[src/rtl/rf_dbg_pkg.sv]
// Shared types for the register-file debug (SDU) path: widths, dump FSM states, stream beat.
// Latency/backpressure: not applicable (types and constants only).
package rf_dbg_pkg;

    localparam int RF_ADDR_W = 5;
    localparam int RF_DATA_W = 32;

    typedef enum logic [2:0] {
        IDLE,
        READ,
        SEND,
        SUM,
        DONE
    } state_t;

    typedef struct packed {
        logic [RF_DATA_W-1:0] data;
        logic [RF_ADDR_W-1:0] idx;
        logic                 last;
    } beat_t;

endpackage

[src/rtl/rf_dump_reader_if.sv]
// Dump reader bundle: command, register-file debug read port, output stream and status.
// Latency: none (wires only); backpressure via out_valid/out_ready.
interface rf_dump_reader_if
    import rf_dbg_pkg::*;
#(
    parameter int DATA_W = RF_DATA_W,
    parameter int ADDR_W = RF_ADDR_W
);
    logic              start;
    logic              abort;
    logic [ADDR_W-1:0] first_addr;
    logic [ADDR_W-1:0] last_addr;
    logic [ADDR_W-1:0] rf_addr;
    logic [DATA_W-1:0] rf_dout;
    logic              out_valid;
    logic              out_ready;
    logic [DATA_W-1:0] out_data;
    logic [ADDR_W-1:0] out_idx;
    logic              out_last;
    logic              busy;
    logic              done;
`ifdef RF_DUMP_CHECKSUM_EN
    logic              sum_beat;
`endif

    modport master (
        input  start, abort, first_addr, last_addr, rf_dout, out_ready,
        output rf_addr, out_valid, out_data, out_idx, out_last, busy, done
`ifdef RF_DUMP_CHECKSUM_EN
        , output sum_beat
`endif
    );

    modport slave (
        output start, abort, first_addr, last_addr, rf_dout, out_ready,
        input  rf_addr, out_valid, out_data, out_idx, out_last, busy, done
`ifdef RF_DUMP_CHECKSUM_EN
        , input sum_beat
`endif
    );

endinterface

[src/rtl/rf_dump_outreg.sv]
// Valid/ready output holding register: load captures a beat, clear drops valid, else hold.
// Latency: 1 cycle from load to valid; backpressure: contents frozen until cleared or reloaded.
module rf_dump_outreg
    import rf_dbg_pkg::*;
#(
    parameter int W = $bits(beat_t)
) (
    input  logic         clk,
    input  logic         rst,
    input  logic         load,
    input  logic         clear,
    input  logic [W-1:0] din,
    output logic         vld,
    output logic [W-1:0] dat
);

    // load wins over clear so a handshake can be followed by a new beat in the same edge
    always_ff @(posedge clk) begin
        if (rst) begin
            vld <= 1'b0;
            dat <= '0;
        end else if (load) begin
            vld <= 1'b1;
            dat <= din;
        end else if (clear) begin
            vld <= 1'b0;
        end
    end

endmodule

[src/rtl/rf_dump_reader.sv]
// Walks a register-file address range and streams each word out; RF_DUMP_CHECKSUM_EN adds an XOR beat.
// Latency: first word valid 2 edges after start, at most one word per 2 cycles.
// Backpressure: beat and read address held stable while out_ready is low.
module rf_dump_reader
    import rf_dbg_pkg::*;
#(
    parameter int DATA_W = RF_DATA_W,
    parameter int ADDR_W = RF_ADDR_W
) (
    input  logic             clk,
    input  logic             rst,
    rf_dump_reader_if.master bus
);

    localparam int BW = DATA_W + ADDR_W + 1;

    state_t            state;
    state_t            state_n;
    logic [ADDR_W-1:0] cur;
    logic [ADDR_W-1:0] last_q;
    logic              busy_q;
    logic              done_q;
    logic              accept;
    logic              advance;
    logic              load;
    logic              clear;
    logic              hs;
    logic              at_end;
    logic [BW-1:0]     beat_d;
    logic [BW-1:0]     beat_q;
`ifdef RF_DUMP_CHECKSUM_EN
    logic [DATA_W-1:0] xsum;
`endif

    assign hs     = bus.out_valid & bus.out_ready;
    assign at_end = (cur == last_q);

    always_comb begin
        state_n = state;
        accept  = 1'b0;
        advance = 1'b0;
        load    = 1'b0;
        clear   = 1'b0;
`ifdef RF_DUMP_CHECKSUM_EN
        beat_d  = {bus.rf_dout, cur, 1'b0};
`else
        beat_d  = {bus.rf_dout, cur, at_end};
`endif
        unique case (state)
            IDLE: begin
                if (bus.start) begin
                    accept  = 1'b1;
                    state_n = READ;
                end
            end
            READ: begin
                load    = 1'b1;
                state_n = SEND;
            end
            SEND: begin
                if (hs) begin
                    clear = 1'b1;
                    if (at_end) begin
`ifdef RF_DUMP_CHECKSUM_EN
                        load    = 1'b1;
                        beat_d  = {xsum, {ADDR_W{1'b0}}, 1'b1};
                        state_n = SUM;
`else
                        state_n = DONE;
`endif
                    end else begin
                        advance = 1'b1;
                        state_n = READ;
                    end
                end
            end
            SUM: begin
                if (hs) begin
                    clear   = 1'b1;
                    state_n = DONE;
                end
            end
            DONE:    state_n = IDLE;
            default: state_n = IDLE;
        endcase
        // abort overrides every transition, including a start seen in IDLE
        if (bus.abort) begin
            state_n = IDLE;
            accept  = 1'b0;
            advance = 1'b0;
            load    = 1'b0;
            clear   = 1'b1;
        end
    end

    always_ff @(posedge clk) begin
        if (rst) begin
            state  <= IDLE;
            cur    <= '0;
            last_q <= '0;
            busy_q <= 1'b0;
            done_q <= 1'b0;
        end else begin
            state  <= state_n;
            done_q <= (state == DONE) && !bus.abort;
            if (accept) begin
                cur    <= bus.first_addr;
                last_q <= bus.last_addr;
                busy_q <= 1'b1;
            end else if (advance) begin
                cur <= cur + 1'b1;
            end
            if (bus.abort || state == DONE) begin
                busy_q <= 1'b0;
            end
        end
    end

`ifdef RF_DUMP_CHECKSUM_EN
    always_ff @(posedge clk) begin
        if (rst || accept) begin
            xsum <= '0;
        end else if (state == READ && !bus.abort) begin
            xsum <= xsum ^ bus.rf_dout;
        end
    end

    assign bus.sum_beat = (state == SUM);
`endif

    rf_dump_outreg #(.W(BW)) u_outreg (
        .clk   (clk),
        .rst   (rst),
        .load  (load),
        .clear (clear),
        .din   (beat_d),
        .vld   (bus.out_valid),
        .dat   (beat_q)
    );

    assign {bus.out_data, bus.out_idx, bus.out_last} = beat_q;
    assign bus.rf_addr = (state == IDLE) ? '0 : cur;
    assign bus.busy    = busy_q;
    assign bus.done    = done_q;

endmodule

[src/flat_wrapper.sv]
// flat-port wrapper written by rule: the top's interface ports become plain ports
module rf_dump_reader_flat import rf_dbg_pkg::*;
#(
    parameter int DATA_W = RF_DATA_W,
    parameter int ADDR_W = RF_ADDR_W
)
  (clk, rst, bus_start, bus_abort, bus_first_addr, bus_last_addr, bus_rf_dout, bus_out_ready, bus_rf_addr, bus_out_valid, bus_out_data, bus_out_idx, bus_out_last, bus_busy, bus_done);
  rf_dump_reader_if #(.DATA_W(DATA_W), .ADDR_W(ADDR_W)) bus_i ();
  input  logic clk;
  input  logic rst;
  input wire logic [$bits(bus_i.start)-1:0] bus_start;
  input wire logic [$bits(bus_i.abort)-1:0] bus_abort;
  input wire logic [$bits(bus_i.first_addr)-1:0] bus_first_addr;
  input wire logic [$bits(bus_i.last_addr)-1:0] bus_last_addr;
  input wire logic [$bits(bus_i.rf_dout)-1:0] bus_rf_dout;
  input wire logic [$bits(bus_i.out_ready)-1:0] bus_out_ready;
  output wire logic [$bits(bus_i.rf_addr)-1:0] bus_rf_addr;
  output wire logic [$bits(bus_i.out_valid)-1:0] bus_out_valid;
  output wire logic [$bits(bus_i.out_data)-1:0] bus_out_data;
  output wire logic [$bits(bus_i.out_idx)-1:0] bus_out_idx;
  output wire logic [$bits(bus_i.out_last)-1:0] bus_out_last;
  output wire logic [$bits(bus_i.busy)-1:0] bus_busy;
  output wire logic [$bits(bus_i.done)-1:0] bus_done;
  assign bus_i.start = bus_start;
  assign bus_i.abort = bus_abort;
  assign bus_i.first_addr = bus_first_addr;
  assign bus_i.last_addr = bus_last_addr;
  assign bus_i.rf_dout = bus_rf_dout;
  assign bus_i.out_ready = bus_out_ready;
  assign bus_rf_addr = bus_i.rf_addr;
  assign bus_out_valid = bus_i.out_valid;
  assign bus_out_data = bus_i.out_data;
  assign bus_out_idx = bus_i.out_idx;
  assign bus_out_last = bus_i.out_last;
  assign bus_busy = bus_i.busy;
  assign bus_done = bus_i.done;
  rf_dump_reader #(.DATA_W(DATA_W), .ADDR_W(ADDR_W)) u_core (.clk(clk), .rst(rst), .bus(bus_i));
endmodule
[config.mk]
export PLATFORM = ihp-sg13g2
export DESIGN_NAME = rf_dump_reader_flat
export DESIGN_NICKNAME = d
export VERILOG_FILES = /design/src/rtl/rf_dbg_pkg.sv /design/src/rtl/rf_dump_reader_if.sv /design/src/rtl/rf_dump_outreg.sv /design/src/rtl/rf_dump_reader.sv /design/src/flat_wrapper.sv
export SDC_FILE = /design/constraint.sdc
export NUM_CORES = 1
export LEC_CHECK = 0
export BUFFER_PORTS_ARGS = -buffer_cell sg13g2_buf_2
export CAP_MARGIN = 15
export CORE_MARGIN = 22
export CORE_UTILIZATION = 47
export DETAILED_ROUTE_END_ITERATION = 8
export PLACE_DENSITY = 0.87
export SLEW_MARGIN = 10
export SYNTH_ARGS = -nofsm -noshare
export SYNTH_HDL_FRONTEND = slang
export SYNTH_HIERARCHICAL = 1
export SYNTH_SLANG_ARGS = --single-unit
[constraint.sdc]
create_clock -name clk -period 1.5 [get_ports clk]
set_clock_uncertainty 0.1 [all_clocks]
set_input_delay 0 -clock clk [delete_from_list [all_inputs] [get_ports clk]]
set_output_delay 0 -clock clk [all_outputs]
set_load 0.01 [all_outputs]
# After elaboration in Yosys (flattened, before gate mapping)
# Index checks and enable logic that the tools add are counted.
dict set report totals {
  ff_bits 54
  input_bits 47
  output_inout_bits 46
  word_cells 49
}
dict set report op_classes {
  add_sub_neg 1
  eq_ne 8
  muxes 22
  n_bitwise 1
  n_reduce_logical 10
}
# operator count
set op_table {}
lappend op_table {{$mux W5} 3}
lappend op_table {{$mux W1} 14}
lappend op_table {{$mux W3} 4}
lappend op_table {{$pmux W3 S4} 1}
lappend op_table {{$eq A3 B2 Y1 const B} 2}
lappend op_table {{$reduce_or A2 Y1} 3}
lappend op_table {{$add A5 B1 Y5 const B} 1}
lappend op_table {{$eq A5 B5 Y1} 1}
lappend op_table {{$ne A2 B1 Y1 const B} 2}
lappend op_table {{$reduce_bool A2 Y1} 2}
lappend op_table {{$eq A3 B1 Y1 const B} 1}
lappend op_table {{$eq A3 B3 Y1 const B} 1}
lappend op_table {{$logic_not A3 Y1} 1}
lappend op_table {{$reduce_and A3 Y1} 1}
lappend op_table {{$ne A2 B2 Y1 const B} 1}
lappend op_table {{$and A1 B1 Y1} 1}
lappend op_table {{$logic_and A1 B1 Y1} 1}
lappend op_table {{$logic_not A1 Y1} 1}
lappend op_table {{$logic_or A1 B1 Y1} 1}

# Longest topological paths before layout
# Gate-level depths: netlist (run 1).
dict set report depth {
  word_depth 7
  depth_mapped 6
  ltp_nobuf 6
}

# Hierarchy
# The synthesis (run 1) kept the hierarchy.
# module n_inst cells_each area_each_um2
set by_module_without_submodules {}
lappend by_module_without_submodules {rf_dump_outreg 1 169 3480.0}
lappend by_module_without_submodules {rf_dump_reader 1 99 1562.2}

# Worst setup path after synthesis (run 1)
# OpenSTA, ideal clock, no wires.
dict set report synth_timing {
  path_type {register to register}
  from {register u_core.state[0]}
  to {register u_core.u_outreg.dat[15]}
  arrival_time_ps 1223
  required_time_ps 1275
  setup_slack_ps 52
  stages_incl_launch_ff 6
  path_buffers 1
  cell_sequence {dfrbpq_1 -> inv_1 -> nor4_1 -> buf_4 -> nand2b_1 -> a21oi_2}
}
dict set report synth_via {
  elab_chain_cells 3
}
# element line
set synth_lines {}
lappend synth_lines {{start: declaration} rf_dump_reader.sv:17} ;# state_t state;
lappend synth_lines {{start signal: assignment} rf_dump_reader.sv:104} ;# state <= state_n;
lappend synth_lines {{$eq A3 B1 Y1} rf_dump_reader.sv:49} ;# unique case (state)
lappend synth_lines {{$mux W1} rf_dump_reader.sv:49}
lappend synth_lines {{$mux W1} rf_dump_reader.sv:87} ;# if (bus.abort) begin
lappend synth_lines {{named net u_core.load} rf_dump_reader.sv:25} ;# logic load;
lappend synth_lines {{end signal: assignment} rf_dump_outreg.sv:24} ;# dat <= din;
lappend synth_lines {{end: declaration} rf_dump_outreg.sv:14} ;# output logic [W-1:0] dat
# The timed path passes the listed nets, and every way through them passes these cells.
# A chain may end at the register's enable or synchronous reset.

# Worst setup path after layout (run 1)
dict set report layout_timing {
  from {register u_core.state[2]}
  to {register u_core.cur[2]}
}
dict set report layout_via {
  elab_chain_cells 4
  word_cells_on_any_way 8
  cone_classes {eq/ne: 1; mux: 5; reduce/logical: 2}
}
# element line
set layout_lines {}
lappend layout_lines {{$eq A3 B2 Y1 or $logic_not A3 Y1 (tied branches)} rf_dump_reader.sv:49}
lappend layout_lines {{$mux W1} rf_dump_reader.sv:49}
lappend layout_lines {{$mux W1} rf_dump_reader.sv:87}
lappend layout_lines {{$reduce_bool A2 Y1 (no line) or $mux W5 (tied branches)} --}
lappend layout_lines {{end signal: assignment} rf_dump_reader.sv:107} ;# cur <= bus.first_addr;
lappend layout_lines {{end signal: assignment} rf_dump_reader.sv:111} ;# cur <= cur + 1'b1;
lappend layout_lines {{end: declaration} rf_dump_reader.sv:19} ;# logic [ADDR_W-1:0] cur;
# Parallel ways exist; a longest one is shown, timed or not.

==> impl_metrics.ini, run 1 <==
[floorplan]
die_x_microns = 148
core_area_sq_um = 10500
rows = 27
pin_count = 93
taps = 0
die_h_microns = 148
initial_core_util_pct = 47.9
design.die.area_sq_um = 21800

[setup_path]
slowest_stage = dlygate4sd3_1
r2r_start = u_core/state[2]
critPathArrivalTime_ps = 1450
reg2reg_depth = 6
crit_path_end = u_core/cur[2]
critPathRequiredTime_ps = 1510
path_delay_family = buffers and inverters
worstSetupPathDepth = 6
worstPathCellList = nor3_2 > nand3_1 > buf_4 > o21ai_1 > dlygate4sd3_1 > nor3_1
cp_num_buf_inv = 2
critPathLaunchType = flop
criticalPathCategory = reg -> reg
r2r_setup_slack_ps = 60
critPathLaunch = u_core/state[2]
rr_endpoint = u_core/cur[2]
cp-end-kind = flop
critPathMaxFanout = 6
slowest_delay_ps = 390

[layout]
syn_to_final_growth_pct = 40.8
antennaDiodeCount = 0
drive_gt1_share_pct = 34.8
final_nets = 533
finalNonFillerCells = 486

[yosys]
yosys_warnings = 5
synth_area_sq_um = 5040
synthSimpleGateAreaFrac_pct = 23.5
yosys.cell_types.count = 27
synth-seq-cells = 54
yosys-top-cells-area = dfrbpq_1 (52%), a21oi_2 (8.6%), nand2b_1 (7.0%)
synth_compound_gate_area_share_pct = 14.1
seq_area_frac_synth_pct = 52.5
synthMuxAreaShare_pct = 0
synth-main-ff-cell = dfrbpq_1
netlist.area_leader.share_pct = 52.5
yosysMostFrequentCell = dfrbpq_1
avgSynthCellArea_sq_um = 18.8
synth_xor_xnor_area_share_pct = 2.30
synth_comb_area_leader = simple AND/OR/NAND/NOR gates
synth_common_cells = dfrbpq_1 (54), nand2b_1 (39), a21oi_2 (30), nand2_2 (29), a21oi_1 (23)
synth_top_area_cell = dfrbpq_1
syn_inst = 268

[route]
drc = 0
routed_wl_microns = 11100
routed_via_density = 5.07
dr.first_iter.drc_count = 143
ant_nets = 0
first_pass_iters = 4
num_vias = 2465
wire_per_inst_microns = 22.8

[clock_network]
numCtsBuffers = 9
clock_sinks = 54
root_buffer = buf_4
clkLatencyLatePin_ps = 230
cts_max_level = 3
clockBufferDepth = 2
cts_resized = 0
path_clk_slew_ps = 50
cts_tree = built

[global_routing]
grt_pass1_vias = 2557
globalRouteTotalUtil_pct = 7.09
gr-total-overflow = 0
grt_max_degree = 9
grt_first_pass_wirelength_microns = 17200
antenna_found_initial = 0

[sta]
fmax_mhz = 696
final.setup.tns_ps = 0
finalCritPeriodShare_pct = 95.7
hold_viol = 0
setup_viol = 0
relSlewSlack_pct = 90.1
fin_crit_ps = 1440
grt_setup_unrepaired = false
drv_fanout = 0
drv_slew = 0
tightest_slew_ps = 248
hold-worst-slack_ps = 209

[power]
p_leak_nw = 262
power_density_nw_per_um2 = 398
vdd_drop_max_uv = 8990

[hold_path]
min_path_type = in -> reg

[placement]
hpwlAfterDp_microns = 8270
place_inst = 425
gp_congestion = 0.522
numPortBuffers = 92

[run]
maxCapViolations = 0

[run_status]
status = complete, no violations
## layout make-up
cell class / instances / area (sq um)
inverter: 6 / 32.7
tie: 54 / 392
multi-input combinational: 191 / 2010
fill: 521 / 3430
timing repair buffer: 170 / 1880
sequential: 54 / 2650
clock inverter: 2 / 10.9
clock buffer: 9 / 131
## layer usage
layer,global-route usage (%),wire (microns),up-vias
Metal1,-,-,1312
Metal2,20.5,6660,1070
Metal3,9.25,4040,83
Metal4,0.128,389,0
Metal5,0,0,-
## worst min path at each step
stage / from / to / slack [ps] / depth (start not counted)
floorplan: rst / u_core/last_q[0] / -50 / 1
global placement: bus_abort / u_core/bus.busy / 70 / 2
detailed placement: bus_rf_dout[2] / u_core/u_outreg/dat[8] / 70 / 3
CTS: bus_rf_dout[2] / u_core/u_outreg/dat[8] / 190 / 4
global route: bus_last_addr[0] / u_core/last_q[0] / 190 / 4
finish: bus_rf_dout[5] / u_core/u_outreg/dat[11] / 210 / 4
## report_power, final
part           internal [W]  total, W  switching (W)
clock              0.000225  0.000522       0.000297
sequential          0.00199   0.00201      0.0000221
combinational      0.000164  0.000294       0.000130
total               0.00237   0.00282       0.000449
## cell usage in the layout, fill, tap and decap left out, types with 3 or more instances in the layout
| cell | netlist | final |
|---|---|---|
| a21oi_1 | 23 | 23 |
| a21oi_2 | 30 | 30 |
| and2_1 | 3 | 3 |
| and3_1 | 5 | 5 |
| buf_1 | 0 | 23 |
| buf_2 | 4 | 96 |
| buf_4 | 5 | 10 |
| dfrbpq_1 | 54 | 54 |
| dlygate4sd3_1 | 0 | 49 |
| inv_1 | 6 | 8 |
| nand2_1 | 21 | 21 |
| nand2_2 | 29 | 29 |
| nand2b_1 | 39 | 39 |
| nand3_1 | 4 | 4 |
| nand4_1 | 3 | 3 |
| nor2_1 | 3 | 3 |
| nor2b_1 | 5 | 5 |
| nor3_1 | 4 | 4 |
| o21ai_1 | 6 | 6 |
| tiehi | 2 | 54 |
| xnor2_1 | 3 | 3 |
| xor2_1 | 5 | 5 |
## what timing repair did
| action | CTS | global route |
|---|---|---|
| hold endpoints to repair | 48 | 0 |
| hold buffers | 49 | 0 |
| setup buffers | 0 | 1 |
| endpoints found under the setup margin | 0 | 2 |
## per-stage QoR
step           power (W)  worst slack, ps  cell area [sq um]  util, %
2_1_floorplan    0.00216             51.6               5420        -
3_3_place_gp     0.00223              268               6140     58.3
3_5_place_dp     0.00224              235               6140     58.3
4_1_cts          0.00284             42.4               7090     67.3
5_1_grt          0.00291             8.75               7100     67.4
6_report         0.00282             64.2               7100     67.4
## registers in the layout (all words and copies together) (netlist names)
register	count
u_core/bus.busy	1
u_core/u_outreg/dat	38
u_core/u_outreg/vld	1
u_core/cur	5
u_core/last_q	5
u_core/bus.done	1
u_core/state	3
## worst reg2reg max path, stage by stage, from the launching register on
cell	delay [ps]
dfrbpq_1	240
nor3_2	220
nand3_1	130
buf_4	110
o21ai_1	90
dlygate4sd3_1	390
nor3_1	40
## logic make-up after synthesis
logic type	Yosys count
AO/OA/AOI/OAI	60
XOR/XNOR	8
buffers and inverters	21
flip-flops	54
other	2
AND/OR/NAND/NOR	123
(Power assumes the default switching activity.)
==> run 2: changes to the inputs <==
--- a/config.mk
+++ b/config.mk
@@ -7,7 +7,8 @@
 export LEC_CHECK = 0
 export BUFFER_PORTS_ARGS = -buffer_cell sg13g2_buf_2
 export CAP_MARGIN = 15
-export CORE_MARGIN = 22
+export CORE_ASPECT_RATIO = 1.1
+export CORE_MARGIN = 20
 export CORE_UTILIZATION = 47
 export DETAILED_ROUTE_END_ITERATION = 8
 export PLACE_DENSITY = 0.87
==> impl_metrics.ini, run 2 (synthesis results as in run 1) <==
[route]
wl_metal3_microns = 4460
first_pass_iters = 4
wire_per_inst_microns = 22.6
ant_nets = 0
dr.first_iter.drc_count = 144
wl_metal2_microns = 6270
num_vias = 2405
routed_wl_microns = 10900
routed_via_density = 5.00
wl_metal4_microns = 160
drc = 0

[layout]
syn_to_final_growth_pct = 40.2
largest_registers = u_core/u_outreg/dat x38, u_core/cur x5, u_core/last_q x5
fill_cells = 506
largest_register_ffs = 38
largest-register = u_core/u_outreg/dat
drive_gt1_share_pct = 35.3
layout_common_cells = buf_2 (93), tiehi (54), dfrbpq_1 (52)
final_nets = 528
finalNonFillerCells = 481
layout_commonest_cell = buf_2
post-route-util_pct = 67.9
antennaDiodeCount = 0

[hold_path]
worstHoldPathCells = 3
holdPathEnd = u_core/u_outreg/dat[37]
min_from = rst
min_path_type = in -> reg

[sta]
drv_fanout = 0
drv_slew = 0
final.setup.tns_ps = 0
finalCritPeriodShare_pct = 94.8
relSlewSlack_pct = 89.6
setup_viol = 0
fmax_mhz = 703
hold_viol = 0
fin_crit_ps = 1420
grt_setup_unrepaired = false
tightest_slew_ps = 261

[power]
power_density_nw_per_um2 = 399
p_leak_nw = 257
vdd_drop_max_uv = 4660
power_w = 0.00282

[setup_path]
r2r_start = u_core/state[0]
r2r_setup_slack_ps = 80
rr_endpoint = u_core/bus.busy
reg2reg_depth = 6
criticalPathCategory = reg -> reg
critPathLaunchType = flop
slowest_stage = dlygate4sd3_1
worstPathCellList = nor3_2 > buf_2 > and3_1 > nor2_1 > nor4_1 > dlygate4sd3_1
slowest_delay_ps = 410
critPathArrivalTime_ps = 1440
critPathMaxFanout = 6
cp-end-kind = flop
critPathLaunch = u_core/state[0]
critPathRequiredTime_ps = 1520

[run_status]
status = complete, no violations

[clock_network]
postCtsSetupBuffers = 0
cts_max_level = 3
path_clk_slew_ps = 50
clock_sinks = 54
root_buffer = buf_4
numCtsBuffers = 9
clockBufferDepth = 2
cts_tree = built
clkLatencyLatePin_ps = 240

[global_routing]
grt_max_degree = 9
gr-total-overflow = 0
globalRouteTotalUtil_pct = 7.30
grt_pass1_vias = 2516
antenna_found_initial = 0
grt_first_pass_wirelength_microns = 16600

[placement]
hpwlAfterDp_microns = 7910
numPortBuffers = 92
place_inst = 423
gp_congestion = 0.561

[floorplan]
taps = 0
design.die.area_sq_um = 20600
rows = 28
initial_core_util_pct = 48.4
core_area_sq_um = 10400
die_x_microns = 139
die_h_microns = 149
pin_count = 93

[run]
maxCapViolations = 0
-- run 2: cell types whose count changed in the layout (fill, tap and decap cells not counted) --
cell           before  now
dfrbpq_2            0    2
buf_4              10   11
dfrbpq_1           54   52
buf_2              96   93
dlygate4sd3_1      49   47
buf_1              23   21
buf_8               1    2
-- run 2: cell type report --
type / instances / area [sq um] / area share [%]
repair buffers: 165 / 1840 / 26.0
flip-flops and latches: 54 / 2650 / 37.5
tie cells: 54 / 392 / 5.55
inverters: 6 / 32.7 / 0.462
clock inverters: 2 / 10.9 / 0.154
clock buffers: 9 / 131 / 1.85
multi-input cells: 191 / 2010 / 28.5
-- run 2: power breakdown --
group | internal [W] | switching, W | total [W]
Clock | 0.000225 | 0.000300 | 0.000526
Sequential | 0.00199 | 0.0000211 | 0.00201
Combinational | 0.000160 | 0.000129 | 0.000289
Total | 0.00237 | 0.000450 | 0.00282
-- run 2: how the worst max path moves through the flow --
stage / end / slack (ps)
6_report: u_core/bus.busy / 80
3_5_place_dp: u_core/u_outreg/dat[27] / 180
2_1_floorplan: u_core/u_outreg/dat[15] / 50
5_1_grt: u_core/bus.busy / 10
3_3_place_gp: u_core/u_outreg/dat[26] / 210
4_1_cts: u_core/bus.busy / 50
-- run 2: repair_timing --
action,CTS,global route
gates resized for setup,0,3
hold buffers,47,0
hold endpoints to repair,51,0
endpoints found under the setup margin,0,1
-- run 2: metal layers --
metal   part of all wire, %  GRT usage (%)  vias to the layer above
Metal1                    -              -                     1299
Metal2                   58           20.0                     1068
Metal3                   41           10.5                       38
Metal4                  1.5              0                        0
Metal5                    0              0                        -
-- run 2: metrics by stage --
| stage | worst slack (ps) | instance area, sq um | hold WS (ps) |
|---|---|---|---|
| floorplan | 51.6 | 5420 | -47.3 |
| global placement | 210 | 6150 | 67.2 |
| detailed placement | 184 | 6150 | 74.9 |
| CTS | 45.3 | 7060 | 192 |
| global route | 14.5 | 7070 | 182 |
| finish | 77.9 | 7070 | 201 |
-- run 2: critical path: cells and delay by family (launching register included) --
family	cells	cell delay (ps)
buffers and inverters	2	550
flip-flops	1	240
AND/OR/NAND/NOR	4	420
==> run 3: changes to the inputs <==
--- a/config.mk
+++ b/config.mk
@@ -11,7 +11,7 @@
 export CORE_MARGIN = 20
 export CORE_UTILIZATION = 47
 export DETAILED_ROUTE_END_ITERATION = 8
-export PLACE_DENSITY = 0.87
+export PLACE_DENSITY = 0.78
 export SLEW_MARGIN = 10
 export SYNTH_ARGS = -nofsm -noshare
 export SYNTH_HDL_FRONTEND = slang
==> impl_metrics.ini, run 3 (synthesis results as in run 1) <==
[floorplan]
rows = 28
design.die.area_sq_um = 20600
pin_count = 93
die_h_microns = 149
core_area_sq_um = 10400
die_x_microns = 139
initial_core_util_pct = 48.4
taps = 0

[route]
routed_via_density = 4.93
first_pass_iters = 4
wire_per_inst_microns = 22.9
dr.first_iter.drc_count = 116
num_vias = 2384
ant_nets = 0
drc = 0
routed_wl_microns = 11100

[layout]
largest-register = u_core/u_outreg/dat
antennaDiodeCount = 0
layout_common_cells = buf_2 (93), dfrbpq_1 (54), tiehi (54)
largest_registers = u_core/u_outreg/dat x38, u_core/cur x5, u_core/last_q x5
final_nets = 531
largest_register_ffs = 38
drive_gt1_share_pct = 34.3
layout_commonest_cell = buf_2
syn_to_final_growth_pct = 40.2

[global_routing]
grt_first_pass_wirelength_microns = 17300
grt_max_degree = 9
grt_util_metal3_pct = 10.7
grt_pass1_vias = 2571
gr-total-overflow = 0
use_metal4_pct = 0
globalRouteTotalUtil_pct = 7.53
grtUsagemetal2_pct = 20.8
antenna_found_initial = 0
top_usage_layer = Metal2

[sta]
drv_fanout = 0
final.setup.tns_ps = 0
drv_slew = 0
relSlewSlack_pct = 89.6
tightest_slew_ps = 261
grt_setup_unrepaired = false
setup_slack_ps = 159
setup_viol = 0
finalCritPeriodShare_pct = 89.4
fmax_mhz = 746
hold_viol = 0
fin_crit_ps = 1340

[placement]
numPortBuffers = 92
dpl_worst_slack_ps = 187
hpwlAfterDp_microns = 8130
gp_congestion = 0.540

[clock_network]
cts_tree = built
clock_sinks = 54
numCtsBuffers = 9
clkLatencyLatePin_ps = 230
clockBufferDepth = 2
path_clk_slew_ps = 50
root_buffer = buf_4
cts_max_level = 3
cts_resized = 0

[hold_path]
min_path_type = in -> reg
min_from = bus_rf_dout[13]

[setup_path]
critPathRequiredTime_ps = 1510
critPathLaunch = u_core/state[0]
r2r_start = u_core/state[0]
critPathArrivalTime_ps = 1350
critPathMaxFanout = 8
cp-end-kind = flop
criticalPathCategory = reg -> reg
critPathLaunchType = flop

[run]
maxCapViolations = 0

[power]
p_leak_nw = 256
vdd_drop_max_uv = 5940
power_w = 0.00282
power_density_nw_per_um2 = 399

[run_status]
status = complete, no violations
## run 3: cell count changes in the layout (fill, tap and decap cells not counted), sizes merged
cell,delta
dlygate4sd3,+1
buf,+2
## run 3: routing by layer
metal,routed length [microns],up-vias
Metal1,-,1312
Metal2,6530,1048
Metal3,4460,24
Metal4,116,0
Metal5,0,-
## run 3: through the flow
| step | utilization [%] | instances | hold slack (ps) | cell area [sq um] |
|---|---|---|---|---|
| final | 67.9 | 484 | 209 | 7070 |
| after global routing | 67.9 | 484 | 179 | 7070 |
| after CTS | 67.8 | 482 | 192 | 7060 |
| after detailed placement | 58.9 | 423 | 73.9 | 6130 |
| after global placement | 58.9 | 423 | 70.0 | 6130 |
| after floorplan | - | 320 | -47.3 | 5420 |
## run 3: report_power, final
group          total, W  switching (W)  internal [W]
clock          0.000521       0.000296      0.000225
combinational  0.000290       0.000129      0.000161
sequential      0.00201      0.0000226       0.00199
## run 3: worst paths after layout
kind,depth (start not counted),slack [ps],to
setup / recovery,7,160,u_core/u_outreg/dat[14]
hold / removal,4,210,u_core/u_outreg/dat[19]
setup reg to reg,7,160,u_core/u_outreg/dat[14]
hold reg to reg,2,210,u_core/last_q[1]
## run 3: area by class of cell
class / count / area [sq um]
sequential: 54 / 2650
clock inverter: 2 / 10.9
timing repair buffer: 168 / 1850
fill: 507 / 3340
inverter: 6 / 32.7
tie: 54 / 392
multi-input combinational: 191 / 2010
clock buffer: 9 / 131
## run 3: critical path, stage by stage, from the launching register on
cell and delay, ps:
dfrbpq_1 250, inv_1 70, nor4_1 170, buf_2 150, buf_4 120, buf_1 160, nand2b_1 130, a21oi_2 60
## run 3: what timing repair did
item,4_1_cts,5_1_grt
setup buffers,0,2
setup endpoints to repair,0,2
hold buffers,48,0
endpoints found under the hold margin,49,0
